File: src/rtl/vjtag_pkg.sv
// Shared definitions for the virtual JTAG register bridge: instruction codes,
// default IDCODE and the instruction-to-DR-length map.
package vjtag_pkg;

   localparam logic [3:0] IR_BYPASS = 4'h0;
   localparam logic [3:0] IR_IDCODE = 4'h1;
   localparam logic [3:0] IR_ADDR   = 4'h2;
   localparam logic [3:0] IR_WRITE  = 4'h3;
   localparam logic [3:0] IR_READ   = 4'h4;

   localparam logic [31:0] IDCODE_DEFAULT = 32'h5654_4A31;

   // Unassigned opcodes fall through to the 1-bit bypass length.
   function automatic int dr_length(input logic [3:0] ir, input int data_w, input int addr_w);
      case (ir)
         IR_IDCODE, IR_WRITE, IR_READ: return data_w;
         IR_ADDR:                      return addr_w;
         default:                      return 1;
      endcase
   endfunction

endpackage

File: src/rtl/vjtag_reg_bridge_if.sv
// Register bus between the JTAG bridge (master) and the user register file (slave).
interface vjtag_reg_bridge_if #(
   parameter int ADDR_W = 8,
   parameter int DATA_W = 32
);
   logic [ADDR_W-1:0] reg_addr;
   logic [DATA_W-1:0] reg_wdata;
   logic              reg_we;
   logic              reg_re;
   logic [DATA_W-1:0] reg_rdata;

   modport master (output reg_addr, reg_wdata, reg_we, reg_re, input reg_rdata);
   modport slave  (input reg_addr, reg_wdata, reg_we, reg_re, output reg_rdata);
endinterface

File: src/rtl/vjtag_dr_shifter.sv
// Variable-length LSB-first data register: parallel capture, serial shift with
// tdi entering at bit len-1 and everything above the active length forced to 0.
module vjtag_dr_shifter #(
   parameter int DATA_W = 32,
   parameter int LEN_W  = 6
) (
   input  logic              tck,
   input  logic              rst,
   input  logic              cap_en,
   input  logic              shift_en,
   input  logic              tdi,
   input  logic [LEN_W-1:0]  len,
   input  logic [DATA_W-1:0] cap_val,
   output logic [DATA_W-1:0] sr,
   output logic              tdo
);

   logic [DATA_W-1:0] sr_sh;
   logic [DATA_W-1:0] sr_nxt;

   assign sr_sh = sr >> 1;

   always_comb begin
      sr_nxt = '0;
      for (int i = 0; i < DATA_W; i++) begin
         if (i + 1 < int'(len))       sr_nxt[i] = sr_sh[i];
         else if (i + 1 == int'(len)) sr_nxt[i] = tdi;
      end
   end

   always_ff @(posedge tck) begin
      if (rst)           sr <= '0;
      else if (cap_en)   sr <= cap_val;
      else if (shift_en) sr <= sr_nxt;
   end

   assign tdo = sr[0];

endmodule

File: src/rtl/vjtag_reg_bridge.sv
// Virtual JTAG hub consumer: decodes the virtual IR and turns completed DR scans
// into single-cycle register-bus strobes with address auto-increment.
module vjtag_reg_bridge
   import vjtag_pkg::*;
#(
   parameter int              DATA_W = 32,
   parameter int              ADDR_W = 8,
   parameter logic [DATA_W-1:0] IDCODE = DATA_W'(IDCODE_DEFAULT)
) (
   input  logic              tck,
   input  logic              rst,
   input  logic              tdi,
   output logic              tdo,
   input  logic [3:0]        ir_in,
   output logic [3:0]        ir_out,
   input  logic              virtual_state_cdr,
   input  logic              virtual_state_sdr,
   input  logic              virtual_state_udr,
   input  logic              virtual_state_uir,
   input  logic [3:0]        status,
   vjtag_reg_bridge_if.master bus
);

   localparam int LEN_W = $clog2(DATA_W + 1);

   logic [3:0]        ir_q;
   logic [LEN_W-1:0]  dr_len;
   logic [DATA_W-1:0] cap_val;
   logic [DATA_W-1:0] sr;
   logic [ADDR_W-1:0] addr_q;
   logic [DATA_W-1:0] wdata_q;
   logic              we_q;
   logic              re_q;
   logic              cap_en;
   logic              shift_en;
   logic              upd_en;

   // When the hub overlaps states, capture beats shift beats update.
   assign cap_en   = virtual_state_cdr;
   assign shift_en = virtual_state_sdr && !virtual_state_cdr;
   assign upd_en   = virtual_state_udr && !virtual_state_sdr && !virtual_state_cdr;

   assign dr_len = LEN_W'(dr_length(ir_q, DATA_W, ADDR_W));

   always_comb begin
      cap_val = '0;
      case (ir_q)
         IR_IDCODE: cap_val = IDCODE;
         IR_READ:   cap_val = bus.reg_rdata;
         IR_ADDR:   cap_val = {{(DATA_W-ADDR_W){1'b0}}, addr_q};
         default:   cap_val = '0;
      endcase
   end

   vjtag_dr_shifter #(
      .DATA_W (DATA_W),
      .LEN_W  (LEN_W)
   ) u_dr_shifter (
      .tck      (tck),
      .rst      (rst),
      .cap_en   (cap_en),
      .shift_en (shift_en),
      .tdi      (tdi),
      .len      (dr_len),
      .cap_val  (cap_val),
      .sr       (sr),
      .tdo      (tdo)
   );

   // Strobe goes out the cycle after UDR with the old address; the increment
   // lands one cycle later so the register file sees a stable address.
   always_ff @(posedge tck) begin
      if (rst) begin
         ir_q    <= IR_BYPASS;
         ir_out  <= '0;
         addr_q  <= '0;
         wdata_q <= '0;
         we_q    <= 1'b0;
         re_q    <= 1'b0;
      end else begin
         ir_out <= status;
         if (virtual_state_uir) ir_q <= ir_in;
         we_q <= upd_en && (ir_q == IR_WRITE);
         re_q <= upd_en && (ir_q == IR_READ);
         if (upd_en && (ir_q == IR_WRITE)) wdata_q <= sr;
         if (upd_en && (ir_q == IR_ADDR))  addr_q <= sr[ADDR_W-1:0];
         else if (we_q || re_q)            addr_q <= addr_q + ADDR_W'(1);
      end
   end

   assign bus.reg_addr  = addr_q;
   assign bus.reg_wdata = wdata_q;
   assign bus.reg_we    = we_q;
   assign bus.reg_re    = re_q;

endmodule

File: src/flat_wrapper.sv
// flat-port wrapper written by rule: the top's interface ports become plain ports
module vjtag_reg_bridge_flat import vjtag_pkg::*;
#(
   parameter int              DATA_W = 32,
   parameter int              ADDR_W = 8,
   parameter logic [DATA_W-1:0] IDCODE = DATA_W'(IDCODE_DEFAULT)
)
  (tck, rst, tdi, tdo, ir_in, ir_out, virtual_state_cdr, virtual_state_sdr, virtual_state_udr, virtual_state_uir, status, bus_reg_addr, bus_reg_wdata, bus_reg_we, bus_reg_re, bus_reg_rdata);
  vjtag_reg_bridge_if #(.ADDR_W(ADDR_W), .DATA_W(DATA_W)) bus_i ();
  input  logic tck;
  input  logic rst;
  input  logic tdi;
  output logic tdo;
  input  logic [3:0] ir_in;
  output logic [3:0] ir_out;
  input  logic virtual_state_cdr;
  input  logic virtual_state_sdr;
  input  logic virtual_state_udr;
  input  logic virtual_state_uir;
  input  logic [3:0] status;
  output wire logic [$bits(bus_i.reg_addr)-1:0] bus_reg_addr;
  output wire logic [$bits(bus_i.reg_wdata)-1:0] bus_reg_wdata;
  output wire logic [$bits(bus_i.reg_we)-1:0] bus_reg_we;
  output wire logic [$bits(bus_i.reg_re)-1:0] bus_reg_re;
  input wire logic [$bits(bus_i.reg_rdata)-1:0] bus_reg_rdata;
  assign bus_reg_addr = bus_i.reg_addr;
  assign bus_reg_wdata = bus_i.reg_wdata;
  assign bus_reg_we = bus_i.reg_we;
  assign bus_reg_re = bus_i.reg_re;
  assign bus_i.reg_rdata = bus_reg_rdata;
  vjtag_reg_bridge #(.DATA_W(DATA_W), .ADDR_W(ADDR_W), .IDCODE(IDCODE)) u_core (.tck(tck), .rst(rst), .tdi(tdi), .tdo(tdo), .ir_in(ir_in), .ir_out(ir_out), .virtual_state_cdr(virtual_state_cdr), .virtual_state_sdr(virtual_state_sdr), .virtual_state_udr(virtual_state_udr), .virtual_state_uir(virtual_state_uir), .status(status), .bus(bus_i));
endmodule
File: config.mk
export PLATFORM = ihp-sg13g2
export DESIGN_NAME = vjtag_reg_bridge_flat
export DESIGN_NICKNAME = d
export VERILOG_FILES = /design/src/rtl/vjtag_pkg.sv /design/src/rtl/vjtag_reg_bridge_if.sv /design/src/rtl/vjtag_dr_shifter.sv /design/src/rtl/vjtag_reg_bridge.sv /design/src/flat_wrapper.sv
export SDC_FILE = /design/constraint.sdc
export NUM_CORES = 1
export LEC_CHECK = 0
export BUFFER_PORTS_ARGS = -buffer_cell sg13g2_buf_4
export CAP_MARGIN = 20
export CORE_UTILIZATION = 49
export CTS_CLUSTER_DIAMETER = 40
export DETAILED_ROUTE_END_ITERATION = 16
export MAX_ROUTING_LAYER = Metal4
export PLACE_DENSITY = 0.79
export SLEW_MARGIN = 20
export SYNTH_ARGS = -nofsm -noshare
export SYNTH_HDL_FRONTEND = slang
export SYNTH_SLANG_ARGS = --single-unit
File: constraint.sdc
create_clock -name tck -period 1.1 [get_ports tck]
set_input_delay 0.165 -clock tck [delete_from_list [all_inputs] [get_ports tck]]
set_output_delay 0.165 -clock tck [all_outputs]
set_load 0.02 [all_outputs]
# Word-level counts from Yosys, hierarchy flattened
# Cells that the tools add are included.
dict set report classes {
  addsub 1
  mul 0
  div_mod_pow 0
  n_lt_le_gt_ge 32
  eq_ne 36
  shifts 0
  n_mux 70
  n_bitwise 0
  reduce_logical 12
}
# operator count
set op_table {}
lappend op_table {{equality test 6 bit, first input constant} 17}
lappend op_table {{< comparator 5 x 6 -> 1 bit, first input constant} 16}
lappend op_table {{one-hot mux 32 bit (3 select lines)} 1}
lappend op_table {{2-to-1 mux 1 bit} 64}
lappend op_table {{2-to-1 mux 32 bit} 2}
lappend op_table {{equality test 5 x 6 -> 1 bit, first input constant} 8}
lappend op_table {{< comparator 4 x 6 -> 1 bit, first input constant} 8}
lappend op_table {{equality test 4 x 6 -> 1 bit, first input constant} 4}
lappend op_table {{< comparator 3 x 6 -> 1 bit, first input constant} 4}
lappend op_table {{2-to-1 mux 8 bit} 2}
lappend op_table {{equality test 3 x 6 -> 1 bit, first input constant} 2}
lappend op_table {{< comparator 2 x 6 -> 1 bit, first input constant} 2}
lappend op_table {{one-hot mux 6 bit (2 select lines)} 1}
lappend op_table {{adder 8 x 1 -> 8 bit, second input constant} 1}
lappend op_table {{equality test 4 x 2 -> 1 bit, second input constant} 2}
lappend op_table {{equality test 2 x 6 -> 1 bit, first input constant} 1}
lappend op_table {{logical AND 1 bit} 6}
lappend op_table {{< comparator 1 x 6 -> 1 bit, first input constant} 1}
lappend op_table {{< comparator 6 bit, first input constant} 1}
lappend op_table {{equality test 4 x 1 -> 1 bit, second input constant} 1}
lappend op_table {{equality test 4 x 3 -> 1 bit, second input constant} 1}
lappend op_table {{nonzero test 2 bit} 2}
lappend op_table {{OR reduction 3 bit} 1}
lappend op_table {{zero test 1 bit} 2}
lappend op_table {{logical OR 1 bit} 1}
dict set report totals {
  regBits 82
  latch_bits 0
  mem_bits_rw 0
  mem_bits_ro 0
  in_bits 47
  out_inout_bits 47
  elab_cells 158
  memories 0
}

# Logic depth before layout (Yosys ltp)
# Gate-level depths: netlist of run 1.
dict set report logic_depth {
  word_depth 8
  ltp_mapped 8
  depth_no_buf 4
}

# Hierarchy
# Synthesis of run 1 repeated with hierarchy kept, for this count alone.
dict set report unflattened {
  hier_cells 577
  hier_area_um2 9078.6
}
# module instances cells_per_inst area_each_um2 seq_area_each_um2
set by_module_without_submodules {}
lappend by_module_without_submodules {vjtag_reg_bridge 1 283 4846.0 2449.4}
lappend by_module_without_submodules {vjtag_dr_shifter 1 294 4232.7 1567.6}

# Least setup slack after synthesis of run 1
# OpenSTA, ideal clock, no wires.
dict set report synth_path {
  path_kind {register to register}
  from {register u_core.ir_q[0]}
  to {register u_core.u_dr_shifter.sr[14]}
  setup_time_ps 139
  t_arrival_ps 872
  required_time_ps 961
  setup_slack_ps 90
  path_stages_with_launch 8
  n_path_buf 3
  period_less_slack_ps 1010
  path_cell_list {dfrbpq_1 -> buf_16 -> or2_1 -> o21ai_1 -> buf_4 -> buf_8 -> nand3_1 -> a221oi_1}
}
dict set report synth_between {
  elab_chain_len 8
  word_cells_on_any_way 13
  classes_between {1 x order compare; 5 x eq/ne; 6 x mux; 1 x reduce/logical}
}
# element line
set synth_rtl {}
lappend synth_rtl {{start: declaration} vjtag_reg_bridge.sv:26} ;# logic [3:0] ir_q;
lappend synth_rtl {{start signal: assignment} vjtag_reg_bridge.sv:82} ;# if (virtual_state_uir) ir_q <= ir_in;
lappend synth_rtl {{branches (longest 7 deep; another with < comparator 4 x 6 -> 1 bit)} n/a}
lappend synth_rtl {{2-to-1 mux 32 bit *} vjtag_dr_shifter.sv:33} ;# else if (cap_en) sr <= cap_val;
lappend synth_rtl {{end signal: assignment} vjtag_dr_shifter.sv:33}
lappend synth_rtl {{end signal: assignment} vjtag_dr_shifter.sv:34} ;# else if (shift_en) sr <= sr_nxt;
lappend synth_rtl {{end: declaration} vjtag_dr_shifter.sv:14} ;# output logic [DATA_W-1:0] sr,
# Every way passes the cells marked *. The select of a mux whose other input is x is not followed.
# A chain may end at the register's enable or synchronous reset.

# Worst setup path in the final report of run 1
dict set report layout_path {
  from {register u_core.ir_q[1]}
  to {register u_core.u_dr_shifter.sr[25]}
}
dict set report layout_between {
  elab_chain_len 8
  word_cells_on_any_way 13
  classes_between {1 x order compare; 5 x eq/ne; 6 x mux; 1 x reduce/logical}
}
# element line
set layout_rtl {}
lappend layout_rtl {{branches (longest 7 deep; another with < comparator 5 x 6 -> 1 bit)} n/a}
lappend layout_rtl {{2-to-1 mux 32 bit *} vjtag_dr_shifter.sv:33}
# Marked as above.

==> qor.yml, run 1 <==
status: "complete, but fails checks"
failed_checks: "fanout limit, setup timing"
wl_metal2_um: 8750
synth_seq_area_share_pct: 52.5
timing.rr.end: "u_core.u_dr_shifter.sr[25]"
reg2reg_slack_ps: -30
clkTransAtPathRegs_ps: 40
dieArea_mm2: 0.0256
power_density_mw_per_mm2: 623
yosysMostFrequentCell: "dfrbpq_1"
critPathKind: "reg2reg"
port_buffers: 93
multi_input_area_mm2: 0.00284
grt_use_metal3_pct: 14.0
syn_inst: 446
power.share.clock_pct: 29.3
power_frac_comb_pct: 7.8
globalRoute.busiestLayer: "Metal2"
synth_ff_type: "dfrbpq_1"
dr_wl_metal4_um: 833
num-nets-final: 741
endpoint_kind: "flip-flop"
grt_max_degree: 17
std_cell_rows: 32
final_cells: 706
crit_start: "u_core.ir_q[1]"
yosys-top-cells-area: "dfrbpq_1 53%, a221oi_1 9.1%, nand2_1 7.0%"
worstPathMaxFanout: 8
cp-start-kind: "flip-flop"
fin_ws_ps: -29.3
place_inst: 652
net-switching-power_w: 0.00111
rr_startpoint: "u_core.ir_q[1]"
switching_share_pct: 16.7
crit_end: "u_core.u_dr_shifter.sr[25]"
r2r_cells: 7
htreeDepth: 4
via_per_inst: 5.67
cts-root-buf: "buf_4"
rsz0062_at_grt: "yes"
fmax_ghz: 0.886
worst_slew_pin_slew_ps: 205
gp_congestion: 0.619
p_seq_share_pct: 62.9
internal_power_w: 0.00552
routedWlPerCell_um: 23.9
initial_core_util_pct: 50.9
yosysTopAreaCell: "dfrbpq_1"
yosysWarnings: 1
use_metal2_pct: 22.4
drtPass1Iterations: 5
hold_viol: 0
synth_cell_types: 33
slew_headroom_pct: 91.8
clockBufferDepth: 2
skew_ps: 3.82
drtIter0Drc: 238
finalMaxSlewViolations: 0
synth_top_area_share_pct: 52.5
cts.sinks: 82
syn_area_mm2: 0.00765
antenna_found_initial: 0
cts_buffers: 17
dp_slack_ps: -82.7
peakVddDrop_mv: 10.3
vias: 4004
synthTopCellsByCount: "82 x dfrbpq_1, 74 x nand2_1, 56 x a21oi_1"
cp.arrival_ps: 1320
tapCellCount: 0
cts_tree: "done"
drc: 0
period_needed_ps: 1130
n_antenna_cell: 0
die_x_um: 160
grt_overflow_total: 0
drv_fanout: 1
routed_wl_um: 16900
grt_use_metal4_pct: 0.337
grt_pass1_vias: 4055
clock_latency_ps: 340
fillCellCount: 700
die_h_um: 160
setup_viol: 4
hold_class: "in2reg"
drive_gt1_share_pct: 22.9
grt_pass1_wl_um: 26200
postRouteAntennaNets: 0
seq_area_mm2: 0.00402
track_usage_pct: 12.4
route.metal3.wl_um: 7320
whs_ps: 41.9
power_leakage_nw: 353
num_io_pins: 94
fin_crit_sh_pct: 103
worst_ep_required_time_ps: 1300
ys_ff_latch: 82
core_area_mm2: 0.0150
hpwlAfterDp_um: 13100
syn_to_final_growth_pct: 39.2
cap_violations: 0
avgSynthCellArea_um2: 17.1
-- stage by stage --
step	util (%)	total power [W]	cell area (µm²)	setup TNS (ps)
2_1_floorplan	-	0.00446	8240	0
3_3_place_gp	64.4	0.00462	9680	-237
3_5_place_dp	64.4	0.00464	9680	-1420
4_1_cts	68.6	0.00659	10300	0
5_1_grt	70.8	0.00686	10600	-1190
6_report	70.8	0.00663	10600	-46.8
-- critical path: stages, from the launching register on --
cell and delay [ps]:
dfrbpq_2 210, or2_1 120, o21ai_1 120, buf_1 100, buf_2 80, buf_8 80, nand3_1 120, a221oi_1 160
-- power by group through the flow --
stage | clock, W | sequential [W] | combinational (W)
floorplan | 0 | 0.00420 | 0.000258
global placement | 0 | 0.00421 | 0.000417
detailed placement | 0 | 0.00421 | 0.000426
CTS | 0.00197 | 0.00417 | 0.000451
global route | 0.00212 | 0.00418 | 0.000561
finish | 0.00194 | 0.00417 | 0.000514
-- sequential cells by signal, indices dropped and copies added (netlist names) --
signal	cells
u_core.bus.reg_addr	8
u_core.bus.reg_re	1
u_core.bus.reg_wdata	32
u_core.bus.reg_we	1
u_core.ir_out	4
u_core.ir_q	4
u_core.u_dr_shifter.sr	32
-- cell families (layout without fill, tap and decap cells) --
logic type / after synthesis / after routing / synth area share (%)
flip-flops: 82 / 82 / 52.5
AND/OR/NAND/NOR: 159 / 159 / 18.5
buffers and inverters: 82 / 261 / 10.4
multiplexers: 1 / 1 / 0.237
AO/OA/AOI/OAI: 115 / 115 / 17.1
other: 1 / 82 / 0.0949
XOR/XNOR: 6 / 6 / 1.14
-- per-layer routing --
metal   vias up  part of all wire [%]
Metal2     1778                    52
Metal4        0                   4.9
Metal5        -                     0
Metal1     2071                     -
Metal3      155                    43
-- area by class of cell --
type                    instances  share of cell area, %
inverters                      41                   2.10
clock inverters                14                  0.716
repair buffers                189                   23.4
multi-input cells             281                   26.7
clock buffers                  17                   3.68
flip-flops and latches         82                   37.8
tie cells                      82                   5.59
-- cells in the final DEF (no fill, tap or decap), types with 2 or more instances in the layout --
master / instances
a21oi_1: 53
nand4_1: 4
and3_2: 2
o21ai_1: 11
dlygate4sd3_1: 11
xor2_1: 2
tiehi: 82
nor2_1: 5
nor2_2: 2
buf_4: 96
dfrbpq_2: 4
and2_1: 2
buf_8: 32
nor2b_1: 6
and4_1: 8
nor3_1: 4
a21oi_2: 3
nand2b_1: 7
nand3_1: 28
buf_2: 17
and3_1: 2
inv_1: 55
nor4_1: 4
buf_1: 49
or2_1: 5
dfrbpq_1: 78
nand2_1: 74
a221oi_1: 48
xnor2_1: 4
-- repair_timing --
item                       in CTS  in global routing
pin swaps                       4                 24
resized for setup               3                 38
hold buffers                    8                  3
hold endpoints to repair        8                  4
setup endpoints to repair      33                 64
setup buffers                   4                  9
-- worst min-delay path by stage --
stage | startpoint | end | slack, ps | cells after the start
final | tdi | u_core.u_dr_shifter.sr[31] | 40 | 3
after global routing | tdi | u_core.u_dr_shifter.sr[31] | 20 | 3
after CTS | ir_in[0] | u_core.ir_q[0] | 5 | 3
after detailed placement | u_core.bus.reg_wdata[5] | u_core.bus.reg_wdata[5] | 290 | 2
after global placement | u_core.bus.reg_wdata[21] | u_core.bus.reg_wdata[21] | 290 | 2
after floorplan | status[0] | u_core.ir_out[0] | 260 | 1
No activity file was read; power rests on OpenSTA's default activity.
==> inputs of run 2 (changes only) <==
--- a/config.mk
+++ b/config.mk
@@ -8,6 +8,7 @@
 export BUFFER_PORTS_ARGS = -buffer_cell sg13g2_buf_4
 export CAP_MARGIN = 20
 export CORE_UTILIZATION = 49
+export CTS_BUF_LIST = sg13g2_buf_4
 export CTS_CLUSTER_DIAMETER = 40
 export DETAILED_ROUTE_END_ITERATION = 16
 export MAX_ROUTING_LAYER = Metal4
==> qor.yml, run 2 (synthesized netlist as in run 1, its figures left out) <==
status: "complete, but fails checks"
failed_checks: "fanout limit"
cts-root-buf: "buf_4"
port_buffers: 93
reg2reg_slack_ps: 4
switching_share_pct: 17.0
via_per_inst: 5.70
dp_slack_ps: -82.7
cts_buffers: 17
initial_core_util_pct: 50.9
cap_violations: 0
routedWlPerCell_um: 24.1
grt_pass1_wl_um: 25700
fin_ws_ps: 4.50
slew_headroom_pct: 91.6
place_inst: 652
htreeDepth: 4
setup_viol: 0
internal_power_w: 0.00495
routed_wl_um: 16900
power_frac_comb_pct: 8.2
final_common_cell: "buf_4"
clockBufferDepth: 2
worstPathMaxFanout: 8
clock_latency_ps: 290
worst_slew_pin_slew_ps: 212
timing.rr.end: "u_core.u_dr_shifter.sr[29]"
period_needed_ps: 1100
hpwlAfterDp_um: 13100
worst_ep_required_time_ps: 1240
drv_fanout: 1
postRouteAntennaNets: 0
die_h_um: 160
cp.arrival_ps: 1240
finalPower_w: 0.00596
drc: 0
drive_gt1_share_pct: 27.2
dieArea_mm2: 0.0256
power.share.clock_pct: 22.0
n_antenna_cell: 0
std_cell_rows: 32
fin_crit_sh_pct: 99.6
drtPass1Iterations: 5
final_cells: 702
net-switching-power_w: 0.00101
whs_ps: 36.3
core_area_mm2: 0.0150
hp-start: "rst"
vias: 3998
hold_viol: 0
gp_congestion: 0.619
final_cell_mix: "113 x buf_4, 82 x tiehi, 78 x dfrbpq_1"
route.metal3.wl_um: 7370
min_path_cells: 2
p_seq_share_pct: 69.8
rsz0062_at_grt: "yes"
rr_startpoint: "u_core.ir_q[2]"
tapCellCount: 0
grt_pass1_vias: 4016
antenna_found_initial: 0
num_io_pins: 94
min_to: "u_core.bus.reg_wdata[21]"
clkTransAtPathRegs_ps: 50
power_leakage_nw: 356
drtIter0Drc: 284
cts.sinks: 82
skew_ps: 6.15
syn_to_final_growth_pct: 38.1
fmax_ghz: 0.913
place_area_mm2: 0.00968
grt_max_degree: 17
power_density_mw_per_mm2: 565
track_usage_pct: 12.1
endpoint_kind: "flip-flop"
wl_metal2_um: 8790
peakVddDrop_mv: 12.5
grt_overflow_total: 0
fillCellCount: 689
num-nets-final: 737
die_x_um: 160
finalInstanceArea_mm2: 0.0106
hold_class: "in2reg"
critPathKind: "reg2reg"
finalMaxSlewViolations: 0
r2r_cells: 7
dr_wl_metal4_um: 769
cp-start-kind: "flip-flop"
cts_tree: "done"
[run 2: cell count changes in the layout (fill, tap and decap cells not counted)]
cell / change
dlygate4sd3_1: -7
buf_8: -16
nand2b_2: +1
buf_16: +1
a21oi_2: +6
buf_2: +1
nand2_1: -19
nand2b_1: -1
a21oi_1: -6
nand2_2: +19
buf_4: +17
[run 2: cell type report]
cell class                      count  area, µm²  area share [%]
Inverter                           41        223            2.11
Sequential cell                    82       4020            38.1
Multi-Input combinational cell    281       2950            27.9
Tie cell                           82        595            5.64
Timing Repair Buffer              185       2450            23.2
Clock inverter                     14       76.2           0.722
Clock buffer                       17        247            2.34
[run 2: how the worst max path moves through the flow]
stage | from | end | slack (ps) | cells past startpoint
final | u_core.ir_q[2] | u_core.u_dr_shifter.sr[29] | 4 | 7
after floorplan | u_core.ir_q[0] | u_core.u_dr_shifter.sr[14] | 90 | 7
after CTS | u_core.ir_q[3] | u_core.u_dr_shifter.sr[5] | 5 | 6
after global routing | u_core.ir_q[2] | u_core.u_dr_shifter.sr[23] | -60 | 7
after global placement | u_core.ir_q[2] | u_core.u_dr_shifter.sr[25] | -30 | 6
after detailed placement | u_core.ir_q[1] | u_core.u_dr_shifter.sr[23] | -80 | 5
[run 2: power by group through the flow]
stage | Clock (W) | Sequential, W | Combinational [W]
2_1_floorplan | 0 | 0.00420 | 0.000258
3_3_place_gp | 0 | 0.00421 | 0.000417
3_5_place_dp | 0 | 0.00421 | 0.000426
4_1_cts | 0.00134 | 0.00416 | 0.000431
5_1_grt | 0.00146 | 0.00416 | 0.000531
6_report | 0.00131 | 0.00416 | 0.000487
[run 2: what timing repair did]
item / CTS / global route
pin swaps: 4 / 24
setup endpoints to repair: 36 / 61
endpoints found under the hold margin: 0 / 4
resized for setup: 1 / 71
setup buffers: 4 / 12
hold buffers: 0 / 4
[run 2: per-layer routing]
| metal | vias up | share of wire [%] | track usage (%) |
|---|---|---|---|
| Metal4 | 0 | 4.5 | 0.284 |
| Metal3 | 152 | 44 | 13.8 |
| Metal2 | 1783 | 52 | 21.8 |
| Metal5 | - | 0 | - |
| Metal1 | 2063 | - | - |
[run 2: through the flow]
step | setup TNS [ps] | util, %
4_1_cts | 0 | 66.7
2_1_floorplan | 0 | -
6_report | 0 | 70.2
3_5_place_dp | -1420 | 64.4
5_1_grt | -1200 | 70.2
3_3_place_gp | -237 | 64.4
[run 2: critical path, cell delays in order, from the launching register on]
cell,delay [ps]
dfrbpq_2,210
buf_8,90
nand2b_1,100
o21ai_1,60
buf_4,140
buf_4,120
nand3_1,90
a221oi_1,140
==> inputs of run 3 (changes only) <==
--- a/config.mk
+++ b/config.mk
@@ -11,6 +11,7 @@
 export CTS_BUF_LIST = sg13g2_buf_4
 export CTS_CLUSTER_DIAMETER = 40
 export DETAILED_ROUTE_END_ITERATION = 16
+export HOLD_SLACK_MARGIN = 0.15
 export MAX_ROUTING_LAYER = Metal4
 export PLACE_DENSITY = 0.79
 export SLEW_MARGIN = 20
==> qor.yml, run 3 (synthesized netlist as in run 1, its figures left out) <==
status: "complete, but fails checks"
failed_checks: "fanout limit, setup timing"
via_per_inst: 5.75
worst_slew_pin_slew_ps: 203
drv_fanout: 1
multi_input_area_mm2: 0.00299
grt_use_metal3_pct: 13.9
period_needed_ps: 1180
power.share.clock_pct: 21.8
die_x_um: 160
vias: 4258
skew_ps: 7.92
tapCellCount: 0
drc: 0
power_leakage_nw: 333
peakVddDrop_mv: 8.66
p_seq_share_pct: 68.6
dieArea_mm2: 0.0256
htreeDepth: 4
gp_congestion: 0.619
whs_ps: 167
fmax_ghz: 0.849
routedWlPerCell_um: 25.0
fillCellCount: 615
slew_headroom_pct: 91.9
cp-start-kind: "flip-flop"
power_density_mw_per_mm2: 538
seq_area_mm2: 0.00402
n_antenna_cell: 0
cts-root-buf: "buf_4"
cp.arrival_ps: 1310
grt_max_degree: 17
utilization_pct: 75.1
grt_pass1_vias: 4182
final_common_cell: "buf_4"
hpwlAfterDp_um: 13100
clockBufferDepth: 2
postRouteAntennaNets: 0
critPathKind: "reg2reg"
cts_tree: "done"
drtPass1Iterations: 5
fin_ws_ps: -78.0
cts_buffers: 17
final_cell_mix: "112 x buf_4, 82 x tiehi, 78 x dfrbpq_1"
core_area_mm2: 0.0150
drive_gt1_share_pct: 27.8
r2r_cells: 6
timing.rr.end: "u_core.u_dr_shifter.sr[28]"
cts.sinks: 82
cap_violations: 0
internal_power_w: 0.00502
port_buffers: 93
setup_viol: 10
track_usage_pct: 12.8
drtIter0Drc: 406
finalMaxSlewViolations: 0
hold_class: "in2reg"
hold_viol: 0
crit_start: "u_core.ir_q[1]"
worst_ep_required_time_ps: 1230
endpoint_kind: "flip-flop"
num_io_pins: 94
worstPathMaxFanout: 8
grt_overflow_total: 0
rr_startpoint: "u_core.ir_q[1]"
syn_to_final_growth_pct: 47.6
grt_use_metal4_pct: 0.284
net-switching-power_w: 0.00105
std_cell_rows: 32
initial_core_util_pct: 50.9
rsz0062_at_grt: "yes"
num-nets-final: 776
clock_latency_ps: 290
power_frac_comb_pct: 9.6
die_h_um: 160
hp-start: "bus_reg_rdata[6]"
grt_pass1_wl_um: 27000
routed_wl_um: 18600
clkTransAtPathRegs_ps: 50
fin_crit_sh_pct: 107
switching_share_pct: 17.3
antenna_found_initial: 0
use_metal2_pct: 23.7
globalRoute.busiestLayer: "Metal2"
reg2reg_slack_ps: -80
crit_end: "u_core.u_dr_shifter.sr[28]"
==> run 3: how the worst min path moves through the flow <==
stage	end	slack, ps	cells after the start
after global routing	u_core.u_dr_shifter.sr[6]	150	3
final	u_core.u_dr_shifter.sr[6]	170	3
after CTS	u_core.u_dr_shifter.sr[6]	150	3
after detailed placement	u_core.bus.reg_wdata[5]	290	2
after floorplan	u_core.ir_out[0]	260	1
after global placement	u_core.bus.reg_wdata[21]	290	2
==> run 3: area by class of cell <==
cell class | instances | share of cell area (%)
repair buffers | 224 | 27.8
clock buffers | 17 | 2.19
inverters | 41 | 1.98
tie cells | 82 | 5.27
clock inverters | 14 | 0.675
multi-input cells | 281 | 26.5
flip-flops and latches | 82 | 35.6
==> run 3: routing by layer <==
metal,share of wire (%),wire length [µm],vias to the layer above
Metal1,-,-,2137
Metal2,53,9850,1914
Metal3,41,7640,207
Metal4,5.7,1060,0
Metal5,0,0,-
==> run 3: worst max-delay path, cell delays in order, from the launching register on <==
cell,delay [ps]
dfrbpq_2,220
or2_1,120
o21ai_1,100
buf_2,150
buf_4,140
nand3_1,110
a221oi_1,170
==> run 3: power groups by stage <==
stage                     logic (W)  clock network, W  registers (W)
after CTS                  0.000515           0.00134        0.00416
after floorplan            0.000258                 0        0.00420
after global routing       0.000627           0.00147        0.00417
final                      0.000584           0.00132        0.00416
after detailed placement   0.000426                 0        0.00421
after global placement     0.000417                 0        0.00421
==> run 3: what timing repair did <==
action                                 CTS  global route
setup buffers                            4            16
resized for setup                        1            92
endpoints found under the hold margin   32             1
hold buffers                            38             1
setup endpoints to repair               36            61
pin swaps                                4            35
==> run 3: per-stage QoR <==
step	std cells	cell area, µm²	worst slack, ps	total power (W)	setup TNS (ps)
floorplan	527	8240	89.5	0.00446	0
global placement	652	9680	-34.4	0.00462	-237
detailed placement	652	9680	-82.7	0.00464	-1420
CTS	725	10700	5.18	0.00601	0
global route	741	11300	-121	0.00626	-1700
finish	741	11300	-78.0	0.00607	-314
